<file path="src/rtl/fetch_aligner_pkg.sv">
// Shared definitions for the instruction-fetch aligner: FSM states,
// queue depth and the opcode pattern that marks a 32-bit instruction.
package fetch_aligner_pkg;

  localparam int QDEPTH = 4;
  localparam logic [1:0] OPC_MASK_UNCOMP = 2'b11;

  typedef enum logic [1:0] {
    IDLE = 2'd0,
    REQ  = 2'd1,
    WAIT = 2'd2
  } fetch_state_e;

  function automatic logic is_uncompressed(input logic [15:0] hw);
    return hw[1:0] == OPC_MASK_UNCOMP;
  endfunction

endpackage

</file>
<file path="src/rtl/fetch_aligner_if.sv">
// Bus bundle between the fetch aligner, instruction memory, the redirect
// source and the decompressor. master = aligner side, slave = environment.
interface fetch_aligner_if #(parameter int ADDR_W = 8);

  logic              redirect_valid;
  logic [ADDR_W-1:0] redirect_pc;

  logic              imem_req_valid;
  logic [ADDR_W-1:0] imem_req_addr;
  logic              imem_req_ready;
  logic              imem_rsp_valid;
  logic [31:0]       imem_rsp_data;

  logic              instr_valid;
  logic              instr_ready;
  logic [31:0]       instr_data;
  logic [ADDR_W-1:0] instr_pc;
  logic              instr_compressed;

  modport master (
    input  redirect_valid, redirect_pc,
    input  imem_req_ready, imem_rsp_valid, imem_rsp_data, instr_ready,
    output imem_req_valid, imem_req_addr,
    output instr_valid, instr_data, instr_pc, instr_compressed
  );

  modport slave (
    output redirect_valid, redirect_pc,
    output imem_req_ready, imem_rsp_valid, imem_rsp_data, instr_ready,
    input  imem_req_valid, imem_req_addr,
    input  instr_valid, instr_data, instr_pc, instr_compressed
  );

endinterface

</file>
<file path="src/rtl/fetch_aligner_halfword_queue.sv">
// Four-entry halfword FIFO that also tracks the PC of its head entry.
// Pushes and pops of one or two halfwords may happen in the same cycle.
module halfword_queue
  import fetch_aligner_pkg::*;
#(
  parameter int              ADDR_W   = 8,
  parameter logic [ADDR_W-1:0] RESET_PC = '0
) (
  input  logic              clk,
  input  logic              rst_n,
  input  logic              flush,
  input  logic [ADDR_W-1:0] flush_pc,
  input  logic [1:0]        push_num,
  input  logic [15:0]       push_hw0,
  input  logic [15:0]       push_hw1,
  input  logic [1:0]        pop_num,
  output logic [2:0]        count,
  output logic [15:0]       head_hw0,
  output logic [15:0]       head_hw1,
  output logic [ADDR_W-1:0] head_pc
);

  localparam int PTR_W = $clog2(QDEPTH);

  logic [15:0]       mem_q [QDEPTH];
  logic [PTR_W-1:0]  head_q;
  logic [PTR_W-1:0]  tail_q;
  logic [2:0]        count_q;
  logic [ADDR_W-1:0] head_pc_q;

  // Flush wins over any push or pop requested in the same cycle.
  always_ff @(posedge clk or negedge rst_n) begin
    if (!rst_n) begin
      head_q    <= '0;
      tail_q    <= '0;
      count_q   <= '0;
      head_pc_q <= RESET_PC;
      for (int i = 0; i < QDEPTH; i++) mem_q[i] <= '0;
    end else if (flush) begin
      head_q    <= '0;
      tail_q    <= '0;
      count_q   <= '0;
      head_pc_q <= flush_pc;
    end else begin
      if (push_num != 2'd0) mem_q[tail_q] <= push_hw0;
      if (push_num == 2'd2) mem_q[tail_q + PTR_W'(1)] <= push_hw1;
      tail_q    <= tail_q + PTR_W'(push_num);
      head_q    <= head_q + PTR_W'(pop_num);
      count_q   <= count_q + {1'b0, push_num} - {1'b0, pop_num};
      head_pc_q <= head_pc_q + ADDR_W'({pop_num, 1'b0});
    end
  end

  assign count    = count_q;
  assign head_hw0 = mem_q[head_q];
  assign head_hw1 = mem_q[head_q + PTR_W'(1)];
  assign head_pc  = head_pc_q;

endmodule

</file>
<file path="src/rtl/fetch_aligner.sv">
// RV32IMC fetch front end: fetches aligned words, queues halfwords and hands
// exactly one whole (16- or 32-bit) instruction with its PC per handshake.
module fetch_aligner
  import fetch_aligner_pkg::*;
#(
  parameter int              ADDR_W   = 8,
  parameter logic [ADDR_W-1:0] RESET_PC = '0
) (
  input  logic clk,
  input  logic rst_n,
  fetch_aligner_if.master bus
);

  fetch_state_e      state_q, state_d;
  logic [ADDR_W-1:0] fetch_addr_q, fetch_addr_d;
  logic              skip_lo_q, skip_lo_d;
  logic              drop_q, drop_d;

  logic [2:0]        count;
  logic [15:0]       head_hw0, head_hw1;
  logic [ADDR_W-1:0] head_pc;
  logic              head_uncomp;
  logic              instr_valid;
  logic              rsp_take;
  logic              push;
  logic [1:0]        push_num;
  logic [1:0]        pop_num;
  logic [2:0]        count_left;
  logic [2:0]        count_after;

  halfword_queue #(.ADDR_W(ADDR_W), .RESET_PC(RESET_PC)) u_queue (
    .clk      (clk),
    .rst_n    (rst_n),
    .flush    (bus.redirect_valid),
    .flush_pc (bus.redirect_pc & ~ADDR_W'(1)),
    .push_num (push_num),
    .push_hw0 (skip_lo_q ? bus.imem_rsp_data[31:16] : bus.imem_rsp_data[15:0]),
    .push_hw1 (bus.imem_rsp_data[31:16]),
    .pop_num  (pop_num),
    .count    (count),
    .head_hw0 (head_hw0),
    .head_hw1 (head_hw1),
    .head_pc  (head_pc)
  );

  // A 32-bit head waits until its second halfword is queued.
  assign head_uncomp = is_uncompressed(head_hw0);
  assign instr_valid = (count >= 3'd1 && !head_uncomp) || (count >= 3'd2 && head_uncomp);

  assign pop_num  = (instr_valid && bus.instr_ready && !bus.redirect_valid)
                    ? (head_uncomp ? 2'd2 : 2'd1) : 2'd0;
  assign rsp_take = (state_q == WAIT) && bus.imem_rsp_valid;
  assign push     = rsp_take && !drop_q && !bus.redirect_valid;
  assign push_num = push ? (skip_lo_q ? 2'd1 : 2'd2) : 2'd0;

  assign count_left  = count - {1'b0, pop_num};
  assign count_after = count_left + {1'b0, push_num};

  assign bus.instr_valid      = instr_valid;
  assign bus.instr_data       = !instr_valid ? 32'h0
                              : (head_uncomp ? {head_hw1, head_hw0} : {16'h0, head_hw0});
  assign bus.instr_pc         = instr_valid ? head_pc : '0;
  assign bus.instr_compressed = instr_valid && !head_uncomp;
  assign bus.imem_req_valid   = (state_q == REQ);
  assign bus.imem_req_addr    = (state_q == REQ) ? fetch_addr_q : '0;

  always_ff @(posedge clk or negedge rst_n) begin
    if (!rst_n) begin
      state_q      <= IDLE;
      fetch_addr_q <= RESET_PC & ~ADDR_W'(3);
      skip_lo_q    <= RESET_PC[1];
      drop_q       <= 1'b0;
    end else begin
      state_q      <= state_d;
      fetch_addr_q <= fetch_addr_d;
      skip_lo_q    <= skip_lo_d;
      drop_q       <= drop_d;
    end
  end

  // One request in flight at most; a redirect retargets fetch and marks any
  // already-accepted request so its response is thrown away.
  always_comb begin
    state_d      = state_q;
    fetch_addr_d = fetch_addr_q;
    skip_lo_d    = skip_lo_q;
    drop_d       = drop_q;

    if (push) skip_lo_d = 1'b0;

    case (state_q)
      IDLE: begin
        if (bus.redirect_valid || count_left <= 3'd2) state_d = REQ;
      end
      REQ: begin
        if (bus.imem_req_ready) begin
          state_d      = WAIT;
          fetch_addr_d = fetch_addr_q + ADDR_W'(4);
          if (bus.redirect_valid) drop_d = 1'b1;
        end
      end
      WAIT: begin
        if (bus.imem_rsp_valid) begin
          drop_d = 1'b0;
          if (bus.redirect_valid || count_after <= 3'd2) state_d = REQ;
          else                                          state_d = IDLE;
        end else if (bus.redirect_valid) begin
          drop_d = 1'b1;
        end
      end
      default: state_d = IDLE;
    endcase

    if (bus.redirect_valid) begin
      fetch_addr_d = bus.redirect_pc & ~ADDR_W'(3);
      skip_lo_d    = bus.redirect_pc[1];
    end
  end

endmodule

</file>
<file path="src/flat_wrapper.sv">
// flat-port wrapper written by rule: the top's interface ports become plain ports
module fetch_aligner_flat import fetch_aligner_pkg::*;
#(
  parameter int              ADDR_W   = 8,
  parameter logic [ADDR_W-1:0] RESET_PC = '0
)
  (clk, rst_n, bus_redirect_valid, bus_redirect_pc, bus_imem_req_ready, bus_imem_rsp_valid, bus_imem_rsp_data, bus_instr_ready, bus_imem_req_valid, bus_imem_req_addr, bus_instr_valid, bus_instr_data, bus_instr_pc, bus_instr_compressed);
  fetch_aligner_if #(.ADDR_W(ADDR_W)) bus_i ();
  input  logic clk;
  input  logic rst_n;
  input wire logic [$bits(bus_i.redirect_valid)-1:0] bus_redirect_valid;
  input wire logic [$bits(bus_i.redirect_pc)-1:0] bus_redirect_pc;
  input wire logic [$bits(bus_i.imem_req_ready)-1:0] bus_imem_req_ready;
  input wire logic [$bits(bus_i.imem_rsp_valid)-1:0] bus_imem_rsp_valid;
  input wire logic [$bits(bus_i.imem_rsp_data)-1:0] bus_imem_rsp_data;
  input wire logic [$bits(bus_i.instr_ready)-1:0] bus_instr_ready;
  output wire logic [$bits(bus_i.imem_req_valid)-1:0] bus_imem_req_valid;
  output wire logic [$bits(bus_i.imem_req_addr)-1:0] bus_imem_req_addr;
  output wire logic [$bits(bus_i.instr_valid)-1:0] bus_instr_valid;
  output wire logic [$bits(bus_i.instr_data)-1:0] bus_instr_data;
  output wire logic [$bits(bus_i.instr_pc)-1:0] bus_instr_pc;
  output wire logic [$bits(bus_i.instr_compressed)-1:0] bus_instr_compressed;
  assign bus_i.redirect_valid = bus_redirect_valid;
  assign bus_i.redirect_pc = bus_redirect_pc;
  assign bus_i.imem_req_ready = bus_imem_req_ready;
  assign bus_i.imem_rsp_valid = bus_imem_rsp_valid;
  assign bus_i.imem_rsp_data = bus_imem_rsp_data;
  assign bus_i.instr_ready = bus_instr_ready;
  assign bus_imem_req_valid = bus_i.imem_req_valid;
  assign bus_imem_req_addr = bus_i.imem_req_addr;
  assign bus_instr_valid = bus_i.instr_valid;
  assign bus_instr_data = bus_i.instr_data;
  assign bus_instr_pc = bus_i.instr_pc;
  assign bus_instr_compressed = bus_i.instr_compressed;
  fetch_aligner #(.ADDR_W(ADDR_W), .RESET_PC(RESET_PC)) u_core (.clk(clk), .rst_n(rst_n), .bus(bus_i));
endmodule
</file>
<file path="config.mk">
export PLATFORM = ihp-sg13g2
export DESIGN_NAME = fetch_aligner_flat
export DESIGN_NICKNAME = d
export VERILOG_FILES = /design/src/rtl/fetch_aligner_pkg.sv /design/src/rtl/fetch_aligner_if.sv /design/src/rtl/fetch_aligner_halfword_queue.sv /design/src/rtl/fetch_aligner.sv /design/src/flat_wrapper.sv
export SDC_FILE = /design/constraint.sdc
export NUM_CORES = 1
export LEC_CHECK = 0
export ABC_CLOCK_PERIOD_IN_PS = 1500
export BUFFER_PORTS_ARGS = -buffer_cell sg13g2_buf_2
export CAP_MARGIN = 20
export CORE_AREA = 20 20 161 164
export DETAILED_ROUTE_END_ITERATION = 8
export DIE_AREA = 0 0 181 184
export PLACE_DENSITY_LB_ADDON = 0.05
export SYNTH_ARGS = -nofsm -noshare
export SYNTH_HDL_FRONTEND = slang
export SYNTH_SLANG_ARGS = --single-unit
</file>
<file path="constraint.sdc">
create_clock -name clk -period 1.5 [get_ports clk]
set_input_delay 0.15 -clock clk [delete_from_list [all_inputs] [get_ports clk]]
set_output_delay 0.15 -clock clk [all_outputs]
set_load 0.01 [all_outputs]
</file>
==> flow_summary.json, run 1 <==
{
  "die_y_um": 184,
  "slew_headroom_pct": 88.3,
  "syn_area_mm2": 0.0104,
  "rsz0062_at_grt": "yes",
  "hold_class": "in2reg",
  "start_util_pct": 52.7,
  "area_growth_pct": 24.5,
  "grt_pass1_wl_um": 37100,
  "crit_family": "buffers and inverters",
  "route.metal4.wl_um": 1160,
  "fin_skew_ns": 0.00582,
  "total_power_mw": 7.13,
  "io_pins": 97,
  "ant_nets": 0,
  "antenna_found_initial": 0,
  "cts_made_buffers": 17,
  "crit_required_ns": 1.35,
  "routed_wl_um": 24000,
  "setup_ws_ns": -0.0550,
  "ff2ff_setup_slack_ns": -0.01,
  "vias": 5376,
  "fmax_ghz": 0.643,
  "p_per_area_mw_per_mm2": 552,
  "clock_sinks": 88,
  "cts_htree_levels": 4,
  "wl_per_cell_um": 29.4,
  "std_cell_rows": 37,
  "hold_violations": 0,
  "period_minus_slack_ns": 1.55,
  "leakagePower_nw": 516,
  "place_ws_ns": -0.0502,
  "hpwl_um": 18600,
  "cts_hold_buf": 0,
  "min_from": "bus_imem_rsp_data[26]",
  "critPathCaptureType": "output port",
  "synth-seq-cells": 88,
  "ir_drop_v": 0.0211,
  "track_usage_pct": 9.70,
  "die_area_mm2": 0.0333,
  "whs_ns": 0.0340,
  "reg2reg_from": "u_core.u_queue.head_q[1]",
  "die_w_um": 181,
  "max_stage_delay_ns": 0.26,
  "clockRootBuffer": "buf_8",
  "tightestPinTransition_ns": 0.292,
  "num_antenna_cells": 0,
  "drv_fanout": 1,
  "cp-start-kind": "flop",
  "crit_path_frequent_cell": "buf_2",
  "grt_start_max_net_pins": 17,
  "wl_metal3_um": 10400,
  "cp_max_fo": 6,
  "worst-path-buf-inv": 4,
  "clockBufferDepth": 2,
  "fin_crit_sh_pct": 104,
  "maxSlewViolCount": 0,
  "critical_path_class": "reg2out",
  "violations": "max-fanout violations, negative setup slack",
  "syn-mean-instance-area_um2": 16.5,
  "outcome": "complete, but fails checks",
  "layout.nets": 856,
  "vias_per_cell": 6.59,
  "coreArea_mm2": 0.0197,
  "cts_tree": "done",
  "cpMaxStageDelayCell": "mux4_1",
  "clock_latency_ns": 0.30,
  "setup-violations-final": 32,
  "cp-startpoint": "u_core.u_queue.head_q[1]",
  "layout-drive-gt1-share_pct": 22.9,
  "syn_inst": 628,
  "ys_warn_count": 1,
  "gp_congestion": 0.540,
  "ys_types": 33,
  "grt_pass1_vias": 5424,
  "path_clk_slew_ns": 0.03,
  "drc_errors": 0,
  "dr.first_iter.drc_count": 361,
  "arrival_ns": 1.40,
  "finish.utilization_pct": 65.6,
  "metal2_length_um": 12400,
  "grt-ovfl-total": 0,
  "io_buffers": 92,
  "drt_first_pass_iters": 5,
  "taps": 0,
  "drv_cap": 0,
  "yosysSeqAreaShare_pct": 41.6,
  "path_cells": "mux4_1 -> a21o_1 -> buf_2 -> and2_2 -> buf_4 -> buf_8 -> nor2b_1 -> buf_2"
}
## registers in the layout, summed over array words and instances, names as in the netlist
register                count
u_core.fetch_addr_q         6
u_core.drop_q               1
u_core.u_queue.tail_q       2
u_core.u_queue.mem_q       64
u_core.skip_lo_q            1
u_core.u_queue.head_pc      7
u_core.u_queue.head_q       2
u_core.u_queue.count        3
u_core.state_q              2
## final timing paths
check	end	cells past startpoint
setup / recovery	bus_instr_data[10]	8
setup reg to reg	u_core.u_queue.head_pc[7]	8
max in group asynchronous	u_core.fetch_addr_q[4]	3
min in group asynchronous	u_core.u_queue.mem_q[12]	1
hold reg to reg	u_core.u_queue.mem_q[45]	2
hold / removal	u_core.u_queue.mem_q[42]	3
## worst min-delay path, stage by stage
cell	delay (ns)
buf_2	0.08
nand2_1	0.04
nand2_1	0.04
## timing repair
action / in CTS / in global routing
pin swaps: 1 / 7
setup buffers: 6 / 9
setup endpoints to repair: 41 / 102
resized for setup: 28 / 24
## layer usage
layer	part of all wire, %	vias to the layer above	global-route usage, %
Metal2	52	2473	25.0
Metal5	0	-	0
Metal1	-	2719	-
Metal3	43	184	14.9
Metal4	4.9	0	0.0961
## per-stage QoR
stage	std cells	TNS [ns]	cell area, um^2
2_1_floorplan	630	0	10400
3_5_place_dp	778	-0.0802	11800
5_1_grt	816	-3.87	12900
3_3_place_gp	778	-0.0934	11800
6_report	816	-1.03	12900
4_1_cts	809	-0.889	12700
## layout make-up
| cell class | instances | area, um^2 |
|---|---|---|
| Clock buffer | 17 | 749 |
| Clock inverter | 8 | 43.5 |
| Fill cell | 974 | 6770 |
| Inverter | 36 | 196 |
| Multi-Input combinational cell | 440 | 5400 |
| Sequential cell | 88 | 4310 |
| Tie cell | 3 | 21.8 |
| Timing Repair Buffer | 224 | 2180 |
## logic make-up (layout without fill, tap and decap cells)
| kind of cell | count (synthesis) | after routing | share of synthesized area, % |
|---|---|---|---|
| xor+xnor | 17 | 17 | 2.38 |
| simple gates | 202 | 202 | 16.9 |
| buf+inv | 99 | 285 | 6.83 |
| other cells | 1 | 3 | 0.0700 |
| compound gates | 166 | 166 | 16.4 |
| flops | 88 | 88 | 41.6 |
| mux | 55 | 55 | 15.8 |
## power by group
| part | switching [mW] | internal (mW) |
|---|---|---|
| logic | 0.578 | 0.673 |
| clock network | 0.750 | 1.61 |
| registers | 0.103 | 3.41 |
## cells in the final DEF (no fill, tap or decap), types with 2 or more instances in the layout
cell type  Yosys  routed
xor2_1         4       4
nor2b_1       47      31
a221oi_1      17      17
a21oi_1       40      40
dfrbpq_1      88      87
buf_2         13     123
nand3_1       16      16
and3_1         4       4
or3_1          3       3
or2_1          4       4
a21o_1         5       5
nor2b_2        0      16
buf_4          2      12
mux4_1        32      32
inv_1         36      44
o21ai_1       56      56
buf_8          1      16
buf_16         0      16
tielo          1       3
nor4_1         4       4
nand2b_1       5       5
nor3_1         7       7
and2_1        13      12
mux2_1        23      23
buf_1         47      74
a22oi_1       48      48
nor2_1        19      19
nand3b_1       2       2
xnor2_1       13      13
nand2_1       68      68
nand4_1        6       6
## synth_stat cells
library cell	n	share of area [%]
buf_4	2	0.28
nor4_1	4	0.42
a221oi_1	17	2.4
mux4_1	32	12
and4_1	1	0.14
nor3_1	7	0.61
dfrbpq_1	88	42
nor4_2	1	0.21
nor2_2	1	0.11
buf_2	13	1.1
nor2b_1	47	4.1
xnor2_1	13	1.8
nand3b_1	2	0.25
xor2_1	4	0.56
or3_1	3	0.37
nand3_1	16	1.4
or2_1	4	0.35
mux2_1	23	4.0
nand2_1	68	4.8
or4_1	1	0.14
nand4_1	6	0.63
nand2b_1	5	0.44
o21ai_1	56	4.9
buf_8	1	0.23
a22oi_1	48	5.0
tielo	1	0.070
and3_1	4	0.49
inv_1	36	1.9
a21oi_1	40	3.5
nor2_1	19	1.3
and2_1	13	1.1
buf_1	47	3.3
a21o_1	5	0.61
Note: power is estimated with default switching activity, not from simulation.
==> inputs of run 2 (changes only) <==
- ABC_AREA: default -> 1
- ABC_CLOCK_PERIOD_IN_PS: 1500 -> 1700
- CORE_AREA: 20 20 161 164 -> 20 20 152 155
- DIE_AREA: 0 0 181 184 -> 0 0 172 175
- clock period: 1.5 -> 1.7 ns (I/O delays scaled with it)
==> flow_summary.json, run 2 <==
{
  "fin_setup_tns_ns": 0,
  "clock_sinks": 88,
  "regMostFlops": "u_core.u_queue.mem_q",
  "grt_start_max_net_pins": 17,
  "vias": 5911,
  "netlist_top_cells_area": "dfrbpq_1, nand2_1, a22oi_1",
  "synth_commonest_cells": "nand2_1, dfrbpq_1, inv_1, a22oi_1, a21oi_1",
  "final_area_mm2": 0.0117,
  "mostFrequentLayoutCell": "nand2_1",
  "grt_pass1_wl_um": 38000,
  "fin_skew_ns": 0.00446,
  "place_area_mm2": 0.0110,
  "setup-violations-final": 0,
  "clock_latency_ns": 0.33,
  "coreArea_mm2": 0.0174,
  "p_per_area_mw_per_mm2": 514,
  "io_buffers": 92,
  "cts_made_buffers": 17,
  "io_pins": 97,
  "fmax_ghz": 0.595,
  "crit_required_ns": 1.53,
  "ant_nets": 0,
  "yosysTopAreaCell": "dfrbpq_1",
  "taps": 0,
  "critical_path_class": "reg2out",
  "yosysSeqAreaShare_pct": 43.3,
  "die_area_mm2": 0.0301,
  "path_clk_slew_ns": 0.04,
  "start_util_pct": 57.2,
  "grt-ovfl-total": 0,
  "hpwl_um": 19600,
  "ys_types": 30,
  "syn_area_mm2": 0.00995,
  "cp-start-kind": "flop",
  "cp_max_fo": 7,
  "critPathCaptureType": "output port",
  "synth_ff_type": "dfrbpq_1",
  "track_usage_pct": 11.0,
  "layout-drive-gt1-share_pct": 19.9,
  "fin_crit_sh_pct": 98.9,
  "synth-seq-cells": 88,
  "gp_congestion": 0.518,
  "netlist.area_leader.share_pct": 43.3,
  "dr.first_iter.drc_count": 401,
  "die_w_um": 172,
  "cts_tree": "done",
  "period_minus_slack_ns": 1.68,
  "slew_headroom_pct": 90.5,
  "num_antenna_cells": 0,
  "largest_register_ffs": 64,
  "tightestPinTransition_ns": 0.239,
  "clockBufferDepth": 2,
  "wl_per_cell_um": 27.7,
  "std_cell_rows": 35,
  "area_growth_pct": 17.2,
  "maxSlewViolCount": 0,
  "arrival_ns": 1.51,
  "drc_errors": 0,
  "leakagePower_nw": 422,
  "layout.nets": 946,
  "ys_warn_count": 1,
  "total_power_mw": 6.00,
  "syn_inst": 737,
  "vias_per_cell": 6.52,
  "rsz0062_at_grt": "yes",
  "syn-mean-instance-area_um2": 13.5,
  "violations": "max-fanout violations",
  "grt_pass1_vias": 5683,
  "hold_violations": 0,
  "hold_class": "in2reg",
  "cts_htree_levels": 4,
  "drv_fanout": 1,
  "drv_cap": 0,
  "drt_first_pass_iters": 4,
  "ir_drop_v": 0.0101,
  "routed_wl_um": 25100,
  "final_cell_mix": "nand2_1, buf_2, inv_1",
  "clockRootBuffer": "buf_4",
  "post-synth-top-count-cell": "nand2_1",
  "die_y_um": 175,
  "antenna_found_initial": 0,
  "outcome": "complete, but fails checks",
  "finish.utilization_pct": 67.1
}
run 2: cell type report:
cell class,count,area (um^2)
tie,3,21.8
sequential,88,4310
multi-input combinational,504,4650
clock buffer,17,392
inverter,99,586
timing repair buffer,187,1660
clock inverter,8,43.5
fill,922,5730
run 2: repair_timing:
action / 4_1_cts / 5_1_grt
endpoints found under the setup margin: 38 / 49
gates resized for setup: 13 / 16
hold buffers: 1 / 0
setup buffers: 4 / 8
hold endpoints to repair: 1 / 0
pin swaps: 2 / 7
run 2: path summary, 6_finish.rpt:
path	from	endpoint	slack, ns	cells past startpoint
min in group asynchronous	rst_n	u_core.fetch_addr_q[7]	0.09	1
max reg2reg	u_core.state_q[1]	u_core.u_queue.mem_q[22]	0.06	11
min	bus_redirect_valid	u_core.u_queue.count[1]	0.03	2
min reg2reg	u_core.u_queue.mem_q[3]	u_core.u_queue.mem_q[3]	0.31	2
max	u_core.u_queue.head_q[0]	bus_instr_data[15]	0.02	10
max in group asynchronous	rst_n	u_core.u_queue.mem_q[22]	1.05	3
run 2: critical path, cell delays in order, from the launching register on:
cell	delay, ns
dfrbpq_2	0.25
inv_8	0.05
a21oi_1	0.07
nand2_1	0.08
nand2_2	0.06
nor2_2	0.07
o21ai_1	0.13
inv_1	0.07
buf_2	0.14
a221oi_1	0.14
buf_2	0.13
run 2: where the power goes:
| part | internal, mW | total, mW | switching, mW |
|---|---|---|---|
| Sequential | 3.38 | 3.61 | 0.232 |
| Combinational | 0.478 | 1.11 | 0.629 |
| Clock | 0.724 | 1.28 | 0.555 |
run 2: layer usage:
metal | GRT usage, % | vias up | routed length [um]
Metal5 | 0 | - | 39
Metal4 | 0.372 | 3 | 1490
Metal3 | 17.3 | 256 | 11000
Metal2 | 27.5 | 2753 | 12600
Metal1 | - | 2899 | -
run 2: through the flow:
step	setup WS (ns)	std cells	hold slack (ns)
final	0.0184	906	0.0260
after detailed placement	0.0655	868	0.301
after floorplan	0.352	739	0.251
after CTS	0.00308	898	0.0100
after global routing	-0.119	906	0.0102
after global placement	0.126	868	0.296
run 2: cell families (layout without fill, tap and decap cells):
| group | Yosys count | after routing | synth area share [%] |
|---|---|---|---|
| flip-flops | 88 | 88 | 43.3 |
| other | 1 | 3 | 0.0729 |
| AO/OA/AOI/OAI | 240 | 240 | 24.1 |
| AND/OR/NAND/NOR | 254 | 254 | 20.7 |
| buffers and inverters | 144 | 311 | 10.0 |
| multiplexers | 9 | 9 | 1.64 |
| XOR/XNOR | 1 | 1 | 0.146 |
